### src/rtl/mem_access_unit.sv
// mem_access_unit
//   MEM-stage load/store unit. Takes the controls/inst_size/is_signed bundle
//   from ID and issues one data-memory transaction per load or store over a
//   req/gnt/rvalid bus. It stalls the pipeline while busy and returns
//   lane-extracted, sign- or zero-extended load data with a one-cycle done pulse.
//
//   Optional feature: define MEM_TIMEOUT_EN to enable a WAIT-state watchdog.
//   The watchdog ends the access with bus_err after TIMEOUT_CYCLES cycles
//   without rvalid. Without the macro, WAIT lasts until rvalid and bus_err is 0.
//
// Ports
//   clk, reset        clock (rising edge), synchronous active-low reset
//   issue_valid       MEM stage holds a valid instruction
//   controls[12:0]    {mem_read, mem_write, ...}; only bits 12:11 are used here
//   inst_size[1:0]    00 byte, 01 half, 10/11 word
//   is_signed         sign-extend loads when 1
//   addr, wdata       effective byte address, store data
//   stall             hold upstream stages
//   done              one-cycle completion pulse (also for faulted accesses)
//   load_data         extended load result, valid while done
//   misaligned        alignment fault, pulses with done
//   bus_err           timeout fault, pulses with done
//   mem_*             data-memory bus (req held until gnt, rvalid >= 1 cycle later)
//   state             FSM state: 0 IDLE, 1 REQ, 2 WAIT, 3 DONE
//
// Handshake: mem_req is held with stable mem_addr/we/wdata/wstrb until a cycle
// where mem_gnt=1; for loads, mem_rvalid is then accepted in a later cycle only.

module mem_access_unit #(
    parameter int TIMEOUT_CYCLES = 255
) (
    input  logic        clk,
    input  logic        reset,
    input  logic        issue_valid,
    input  logic [12:0] controls,
    input  logic [1:0]  inst_size,
    input  logic        is_signed,
    input  logic [31:0] addr,
    input  logic [31:0] wdata,
    output logic        stall,
    output logic        done,
    output logic [31:0] load_data,
    output logic        misaligned,
    output logic        bus_err,
    output logic        mem_req,
    output logic        mem_we,
    output logic [31:0] mem_addr,
    output logic [31:0] mem_wdata,
    output logic [3:0]  mem_wstrb,
    input  logic        mem_gnt,
    input  logic        mem_rvalid,
    input  logic [31:0] mem_rdata,
    output logic [1:0]  state
);

    localparam logic [1:0] S_IDLE = 2'd0;
    localparam logic [1:0] S_REQ  = 2'd1;
    localparam logic [1:0] S_WAIT = 2'd2;
    localparam logic [1:0] S_DONE = 2'd3;

    logic [1:0]  state_q;
    logic [31:0] addr_q;
    logic [31:0] wdata_q;
    logic [31:0] rdata_q;
    logic [1:0]  size_q;
    logic        signed_q;
    logic        load_q;
    logic        fault_q;
    logic        bus_err_q;

    logic        mem_op;
    logic        misaligned_in;

    // A load wins when both mem_read and mem_write are set.
    assign mem_op        = issue_valid & (controls[12] | controls[11]);
    assign misaligned_in = ((inst_size == 2'b01) & addr[0]) |
                           (inst_size[1] & (addr[1:0] != 2'b00));

`ifdef MEM_TIMEOUT_EN
    localparam int TW_RAW = $clog2(TIMEOUT_CYCLES + 1);
    localparam int TW     = (TW_RAW < 8) ? 8 : ((TW_RAW > 16) ? 16 : TW_RAW);
    logic [TW-1:0] wait_cnt_q;
`else
    assign bus_err_q = 1'b0;
`endif

    always_ff @(posedge clk) begin
        if (!reset) begin
            state_q  <= S_IDLE;
            addr_q   <= '0;
            wdata_q  <= '0;
            rdata_q  <= '0;
            size_q   <= '0;
            signed_q <= 1'b0;
            load_q   <= 1'b0;
            fault_q  <= 1'b0;
`ifdef MEM_TIMEOUT_EN
            bus_err_q  <= 1'b0;
            wait_cnt_q <= '0;
`endif
        end else begin
            case (state_q)
                S_IDLE: begin
                    if (mem_op) begin
                        addr_q   <= addr;
                        wdata_q  <= wdata;
                        size_q   <= inst_size;
                        signed_q <= is_signed;
                        load_q   <= controls[12];
                        fault_q  <= misaligned_in;
`ifdef MEM_TIMEOUT_EN
                        bus_err_q <= 1'b0;
`endif
                        state_q  <= misaligned_in ? S_DONE : S_REQ;
                    end
                end
                S_REQ: begin
                    if (mem_gnt) begin
                        state_q <= load_q ? S_WAIT : S_DONE;
`ifdef MEM_TIMEOUT_EN
                        wait_cnt_q <= '0;
`endif
                    end
                end
                S_WAIT: begin
                    if (mem_rvalid) begin
                        rdata_q <= mem_rdata;
                        state_q <= S_DONE;
                    end
`ifdef MEM_TIMEOUT_EN
                    // Counter holds the number of WAIT cycles already spent.
                    else if (wait_cnt_q == TW'(TIMEOUT_CYCLES - 1)) begin
                        bus_err_q <= 1'b1;
                        state_q   <= S_DONE;
                    end else begin
                        wait_cnt_q <= wait_cnt_q + 1'b1;
                    end
`endif
                end
                default: state_q <= S_IDLE;
            endcase
        end
    end

    // Store lane placement.
    logic [3:0]  wstrb_c;
    logic [31:0] wdata_c;
    always_comb begin
        wstrb_c = 4'b1111;
        wdata_c = wdata_q;
        case (size_q)
            2'b00: begin
                wstrb_c = 4'b0001 << addr_q[1:0];
                wdata_c = {4{wdata_q[7:0]}};
            end
            2'b01: begin
                wstrb_c = 4'b0011 << {addr_q[1], 1'b0};
                wdata_c = {2{wdata_q[15:0]}};
            end
            default: ;
        endcase
    end

    // Load lane extraction and extension.
    logic [31:0] sh_b;
    logic [31:0] sh_h;
    logic [31:0] ext_c;
    assign sh_b = rdata_q >> {addr_q[1:0], 3'b000};
    assign sh_h = rdata_q >> {addr_q[1], 4'b0000};
    always_comb begin
        ext_c = rdata_q;
        case (size_q)
            2'b00: ext_c = {{24{signed_q & sh_b[7]}}, sh_b[7:0]};
            2'b01: ext_c = {{16{signed_q & sh_h[15]}}, sh_h[15:0]};
            default: ;
        endcase
    end

    logic in_req;
    assign in_req     = (state_q == S_REQ);
    assign done       = (state_q == S_DONE);
    assign misaligned = done & fault_q;
    assign bus_err    = done & bus_err_q;
    assign load_data  = (done & load_q & ~fault_q & ~bus_err_q) ? ext_c : 32'h0;
    assign stall      = ((state_q == S_IDLE) & mem_op) | in_req | (state_q == S_WAIT);
    assign mem_req    = in_req;
    assign mem_we     = in_req & ~load_q;
    assign mem_addr   = in_req ? {addr_q[31:2], 2'b00} : 32'h0;
    assign mem_wdata  = (in_req & ~load_q) ? wdata_c : 32'h0;
    assign mem_wstrb  = (in_req & ~load_q) ? wstrb_c : 4'b0000;
    assign state      = state_q;

    logic unused_bits;
    assign unused_bits = ^{controls[10:0], sh_b[31:8], sh_h[31:16]};

endmodule

### config.mk
export PLATFORM = ihp-sg13g2
export DESIGN_NAME = mem_access_unit
export DESIGN_NICKNAME = d
export VERILOG_FILES = /design/src/rtl/mem_access_unit.sv
export SDC_FILE = /design/constraint.sdc
export NUM_CORES = 1
export LEC_CHECK = 0
export BUFFER_PORTS_ARGS = -buffer_cell sg13g2_buf_2
export CAP_MARGIN = 30
export CORE_UTILIZATION = 53
export DETAILED_ROUTE_END_ITERATION = 12
export PLACE_DENSITY = 0.83
export RECOVER_POWER = 25
export SYNTH_ARGS = -nofsm -noshare
export SYNTH_HDL_FRONTEND = slang
export SYNTH_SLANG_ARGS = --single-unit
### constraint.sdc
create_clock -name clk -period 1.1 [get_ports clk]
set_clock_uncertainty 0.1 [all_clocks]
set_input_delay 0.055 -clock clk [delete_from_list [all_inputs] [get_ports clk]]
set_output_delay 0.055 -clock clk [all_outputs]
set_load 0.01 [all_outputs]
==> results of run 1 <==
power by group through the flow:
stage	registers (mW)	clock network, mW	logic (mW)
2_1_floorplan	5.46	0	0.980
3_3_place_gp	5.50	0	1.25
3_5_place_dp	5.50	0	1.28
4_1_cts	5.46	3.39	1.58
5_1_grt	5.49	3.57	2.09
6_report	5.48	3.39	1.98
worst min-delay path by stage:
stage                              to  slack (ps)  cells past startpoint
after global placement    wdata_q[11]         130                      3
after CTS                    state[1]          90                      5
final                        state[0]          90                      5
after detailed placement   wdata_q[1]         130                      3
after global routing         state[0]          70                      5
after floorplan            wdata_q[0]          60                      2
per-layer routing:
metal	vias to the layer above	part of all wire [%]	GRT usage, %
Metal1	3327	-	-
Metal3	382	39	18.61
Metal4	6	7.4	0.6754
Metal2	3331	53	33.92
Metal5	-	0.10	0
through the flow:
stage | area [um2] | util [%] | power [mW] | hold slack, ps
3_3_place_gp | 14210 | 67.35 | 6.752 | 129.4
6_report | 18140 | 85.97 | 10.85 | 87.52
2_1_floorplan | 12280 | - | 6.440 | 59.64
5_1_grt | 18140 | 85.97 | 11.15 | 74.59
3_5_place_dp | 14210 | 67.35 | 6.787 | 132.6
4_1_cts | 17090 | 80.99 | 10.44 | 87.09
synth_stat cells:
cell type / count / area share [%]
tiehi: 1 / 0.063
nand3_1: 4 / 0.31
nand4_1: 1 / 0.094
buf_2: 11 / 0.87
buf_16: 7 / 2.8
a21oi_2: 60 / 7.6
nor2b_2: 1 / 0.11
o21ai_1: 9 / 0.71
inv_4: 1 / 0.094
nor2b_1: 18 / 1.4
and2_1: 78 / 6.1
mux2_1: 43 / 6.8
dfrbpq_1: 103 / 44
nand2b_1: 80 / 6.3
a21oi_1: 65 / 5.1
or4_1: 1 / 0.13
tielo: 1 / 0.063
buf_4: 11 / 1.4
inv_1: 3 / 0.14
nor2_1: 24 / 1.5
nand3b_1: 3 / 0.33
buf_1: 25 / 1.6
buf_8: 13 / 2.7
a21o_1: 15 / 1.7
a22oi_1: 16 / 1.5
or2_1: 1 / 0.079
nand2_1: 109 / 6.9
area by class of cell:
| type | instances | area (um2) | area share (%) |
|---|---|---|---|
| clock buffer | 17 | 749.3 | 4.131 |
| clock inverter | 9 | 48.99 | 0.2701 |
| inverter | 4 | 36.29 | 0.2001 |
| multi-input combinational | 528 | 5685 | 31.34 |
| sequential | 103 | 5055 | 27.87 |
| tie | 106 | 769.3 | 4.241 |
| timing repair buffer | 453 | 5795 | 31.95 |
cell families after synthesis:
logic type	Yosys count
simple gates	320
buf+inv	71
mux	43
flops	103
other cells	2
compound gates	165
sequential cells by signal (all words and copies together), names as in the netlist:
name / flops
addr_q: 32
rdata_q: 32
wdata_q: 32
size_q: 2
state: 2
fault_q: 1
load_q: 1
signed_q: 1
critical path: cells and delay by family (launching register included):
kind	cells	cell delay (ps)
and+or+nand+nor	3	450
AOI/OAI and AO/OA	1	90
DFF	1	210
buffers and inverters	2	220
cell usage in the layout (no fill, tap or decap):
cell           netlist  layout
nand2b_1            80      78
nand2b_2             0       2
tielo                1       3
a21oi_2             60      93
buf_4               11       7
tiehi                1     103
a21o_1              15      14
inv_2                0       1
and2_2               0       4
or2_2                0       1
buf_1               25      56
mux2_1              43      43
nor2b_2              1       6
nor2b_1             18      13
buf_8               13      38
dlygate4sd3_1        0     102
or4_1                1       1
nand2_1            109      97
buf_2               11     238
dfrbpq_2             0       5
dfrbpq_1           103      98
inv_1                3      11
a22oi_1             16      16
nand3_1              4       4
a21oi_1             65      32
o21ai_1              9       9
and2_1              78      74
nand3b_1             3       3
buf_16               7      29
nand2_2              0      12
a21o_2               0       1
nand4_1              1       1
nor2_1              24      10
inv_8                0       1
nor2_2               0      14
repair_timing:
item	CTS	global route
pin swaps	4	18
setup endpoints to repair	166	205
hold endpoints to repair	103	0
hold buffers	102	0
setup buffers	19	18
resized for setup	67	134
==> impl_metrics.tcl, run 1 <==
set metrics [dict create \
    fin_nets 1330 \
    drtIter0Drc 571 \
    fin_cells 1220 \
    clk-insertion-delay-late_ps 290 \
    dp_hpwl_um 21310 \
    via_per_inst 5.775 \
    cts_root_buf "buf_8" \
    grt_pass1_vias 6614 \
    pwr-share-seq_pct 50.5 \
    synthMuxAreaShare_pct 6.771 \
    cp_slowest_cell "dfrbpq_1" \
    synth_compound_area_share_pct 16.54 \
    cts_buffer_depth 2 \
    drv_cap 0 \
    synth_cell_types 27 \
    hold_viol_final 0 \
    yosys.area_share.simple_pct 23.29 \
    synthXorXnorAreaFrac_pct 0 \
    wl_um 36660 \
    wire_per_inst_um 30.05 \
    dp_worst_setup_slack_ps -55.24 \
    cts.htree.levels 4 \
    fin_crit_ps 1409 \
    path_max_fanout 5 \
    final_layout_size_suffix_gt1_share_pct 37.05 \
    syn_to_final_growth_pct 57.41 \
    p_per_area_nw_per_um2 598.1 \
    fin_crit_sh_pct 128.1 \
    grt_antenna_before_repair 0 \
    status "complete, but fails checks" \
    n_antenna_cell 0 \
    yosysWarningCount 1 \
    end_kind "output pin" \
    r2r-start "state[0]" \
    fill_cells 658 \
    tapCellCount 0 \
    slowest_delay_ps 210 \
    drv_slew 0 \
    violations "fanout limit, setup timing" \
    worstSetupPathType "reg2out" \
    seq_area_frac_synth_pct 43.79 \
    io_buffer_count 210 \
    die_area_um2 33290 \
    tightest_slew_ps 228.7 \
    dr_wl_metal4_um 2702 \
    power.internal_mw 8.695 \
    max_freq_mhz 709.9 \
    critical_path.cell_chain "nor2b_2 > nand3_1 > and2_2 > buf_8 > a21oi_2 > buf_2" \
    syn-mean-instance-area_um2 16.37 \
    clock_power_share_pct 31.2 \
    rsz0062_at_grt "true" \
    die_x_um 182.5 \
    initial_core_util_pct 54.62 \
    die_h_um 182.5 \
    drt_pass1_iterations 5 \
    synth_comb_area_leader "simple AND/OR/NAND/NOR gates" \
    synth_cells 704 \
    dp.cells 1061 \
    power_frac_comb_pct 18.3 \
    reg2reg_slack_ps -140 \
    switching_share_pct 19.85 \
    ys_ff_latch 103 \
    maxSlewHeadroom_pct 90.88 \
    setup_ws_ps -308.6 \
    p_leak_nw 389.7 \
    grt_pass1_wl_um 48380 \
    numCtsBuffers 17 \
    setup_tns_ps -26370 \
    r2r_cells 8 \
    cts_tree "done" \
    place.gp.congestion 0.5676 \
    hold_start "mem_rvalid" \
    start_kind "flop" \
    ant_nets 0 \
    cts.sinks 103 \
    startpoint "signed_q" \
    fp-row-count 38 \
    cts.clk_slew.worst_paths_ps 30 \
    core_area_um2 21100 \
    p_sw_mw 2.154 \
    grt_overflow 0 \
    pin_count 225 \
    drv_fanout 1 \
    routedLengthmetal2_um 19540 \
    ir_drop_v 0.01080 \
    required_ps 940 \
    crit_path_end "load_data[16]" \
    metal3_wirelength_um 14380 \
    routed-via-count 7046 \
    setup_violations 200 \
    drc 0 \
    grtUsageTotal_pct 12.84 \
    synth_area_um2 11520 \
    r2r-end "addr_q[3]" \
    hp-class "in2reg" \
    cp.arrival_ps 1250 \
    grt_max_degree 17 \
]
No activity file was read; power rests on OpenSTA's default activity.
==> run 2: changes to the inputs <==
CORE_UTILIZATION = 50   (was 53)
CTS_CLUSTER_DIAMETER = 50   (was not set)
HOLD_SLACK_MARGIN = 0.15   (was not set)
PLACE_DENSITY = 0.78   (was 0.83)
==> run 2 against run 1 <==
  * The flow still finishes with violations (fanout limit, setup timing)
  * Design area increased by 7.5%
  * Register-to-register slack got worse by 20 ps
  * Utilization is 1.5 points higher
  * Critical path type unchanged
  * Highest routed layer unchanged
==> impl_metrics.tcl, run 2 (synthesized netlist as in run 1, its figures left out) <==
set metrics [dict create \
    grt_antenna_before_repair 0 \
    rsz0062_at_grt "true" \
    r2r-start "state[0]" \
    die_area_um2 34900 \
    reg2reg_slack_ps -160 \
    drv_slew 0 \
    violations "fanout limit, setup timing" \
    critPathTopFamily "buffers and inverters" \
    whs_ps 205.5 \
    numCtsBuffers 17 \
    cp.arrival_ps 1210 \
    hold_viol_final 0 \
    syn_to_final_growth_pct 69.23 \
    status "complete, but fails checks" \
    slowest_delay_ps 220 \
    wl_um 36190 \
    place.gp.congestion 0.5760 \
    setup_tns_ps -28900 \
    critical_path.cell_chain "buf_1 > inv_1 > a21o_2 > buf_8 > nand2_1 > a21oi_1 > buf_2" \
    die_x_um 186.8 \
    cts_buffer_depth 2 \
    cts.htree.levels 4 \
    maxSlewHeadroom_pct 89.31 \
    fin_cells 1235 \
    most-common-layout-cells "buf_2 (221), dlygate4sd3_1 (104), tiehi (103)" \
    worstSetupPathType "reg2out" \
    final_layout_size_suffix_gt1_share_pct 42.75 \
    ant_nets 0 \
    cts_root_buf "buf_8" \
    routed-via-count 6894 \
    hp-class "reg2reg" \
    grtUsageTotal_pct 12.33 \
    routedLengthmetal2_um 19920 \
    clk-insertion-delay-late_ps 300 \
    via_per_inst 5.582 \
    cp_slowest_cell "dfrbpq_2" \
    ir_drop_v 0.009057 \
    fp-row-count 39 \
    max_freq_mhz 731.3 \
    tapCellCount 0 \
    mostFrequentLayoutCell "buf_2" \
    core_area_um2 22290 \
    setup_violations 200 \
    initial_core_util_pct 51.70 \
    final_util_pct 87.49 \
    grt_pass1_vias 6823 \
    dp_hpwl_um 21100 \
    r2r_cells 9 \
    p_leak_nw 424.6 \
    total_power_mw 11.29 \
    tightest_slew_ps 268.1 \
    setup_ws_ps -267.5 \
    hold_start "addr_q[24]" \
    io_buffer_count 210 \
    dp.cells 1067 \
    hold_depth 2 \
    n_antenna_cell 0 \
    fin_crit_ps 1367 \
    path_max_fanout 7 \
    r2r-end "addr_q[14]" \
    pin_count 225 \
    grt_max_degree 17 \
    crit_buf_inv 4 \
    fin_nets 1345 \
    start_kind "flop" \
    required_ps 940 \
    die_h_um 186.8 \
    grt_overflow 0 \
    grt_pass1_wl_um 48630 \
    dr_wl_metal4_um 2102 \
    hold_end "addr_q[24]" \
    cts.clk_slew.worst_paths_ps 30 \
    drtIter0Drc 454 \
    cts_tree "done" \
    drv_fanout 1 \
    fin_crit_sh_pct 124.3 \
    wire_per_inst_um 29.30 \
    drc 0 \
    end_kind "output pin" \
    cts.sinks 103 \
    metal3_wirelength_um 14090 \
    top_layer "Metal5" \
    top_regs "addr_q x32, rdata_q x32, wdata_q x32" \
    p_per_area_nw_per_um2 578.8 \
    drv_cap 0 \
    drt_pass1_iterations 6 \
]
## run 2: cell types whose count changed in the layout (fill, tap and decap cells not counted), moves of 4 or more
cell,previous run,this run
nor2_1,10,3
nor2_2,14,21
a21oi_1,32,28
a21oi_2,93,97
buf_8,38,56
buf_1,56,48
nand2_2,12,56
nand2_1,97,53
buf_2,238,221
buf_16,29,49
## run 2: per-stage QoR
step | area (um2) | setup slack, ps
after floorplan | 12280 | 21.49
after global placement | 14350 | -29.11
after detailed placement | 14350 | -38.36
after CTS | 17880 | -241.5
after global routing | 19500 | -341.3
final | 19500 | -267.5
## run 2: power by group
group          internal [mW]  switching [mW]
Clock                   2.20            1.15
Combinational           1.53           0.929
Sequential              5.35           0.124
## run 2: layout make-up
cell class                      count  area, um2
Inverter                            4      34.47
Fill cell                         637       2789
Clock buffer                       17      749.3
Tie cell                          106      769.3
Clock inverter                      9      48.99
Timing Repair Buffer              468       6947
Sequential cell                   103       5055
Multi-Input combinational cell    528       5897
## run 2: timing repair
action	CTS	global route
setup buffers	18	21
endpoints found under the hold margin	103	0
gates resized for setup	140	166
endpoints found under the setup margin	146	200
hold buffers	104	0
pin swaps	31	72
## run 2: per-layer routing
| metal | vias to the layer above | global-route usage, % |
|---|---|---|
| Metal4 | 4 | 0.4506 |
| Metal2 | 3185 | 32.39 |
| Metal5 | - | 0 |
| Metal1 | 3359 | - |
| Metal3 | 346 | 18.06 |
## run 2: worst max-delay path by stage
stage | slack [ps] | endpoint | start | cells after the start
2_1_floorplan | 20 | addr_q[0] | state[0] | 8
3_3_place_gp | -30 | mem_wdata[21] | size_q[1] | 6
3_5_place_dp | -40 | mem_wdata[20] | size_q[1] | 6
4_1_cts | -240 | load_data[21] | addr_q[1] | 6
5_1_grt | -340 | load_data[1] | state[1] | 6
6_report | -270 | load_data[5] | addr_q[1] | 7
## run 2: tightest hold or removal path: stages (launching register included)
cell and delay [ps]:
dfrbpq_1 180, nand2b_1 50, a21oi_2 50
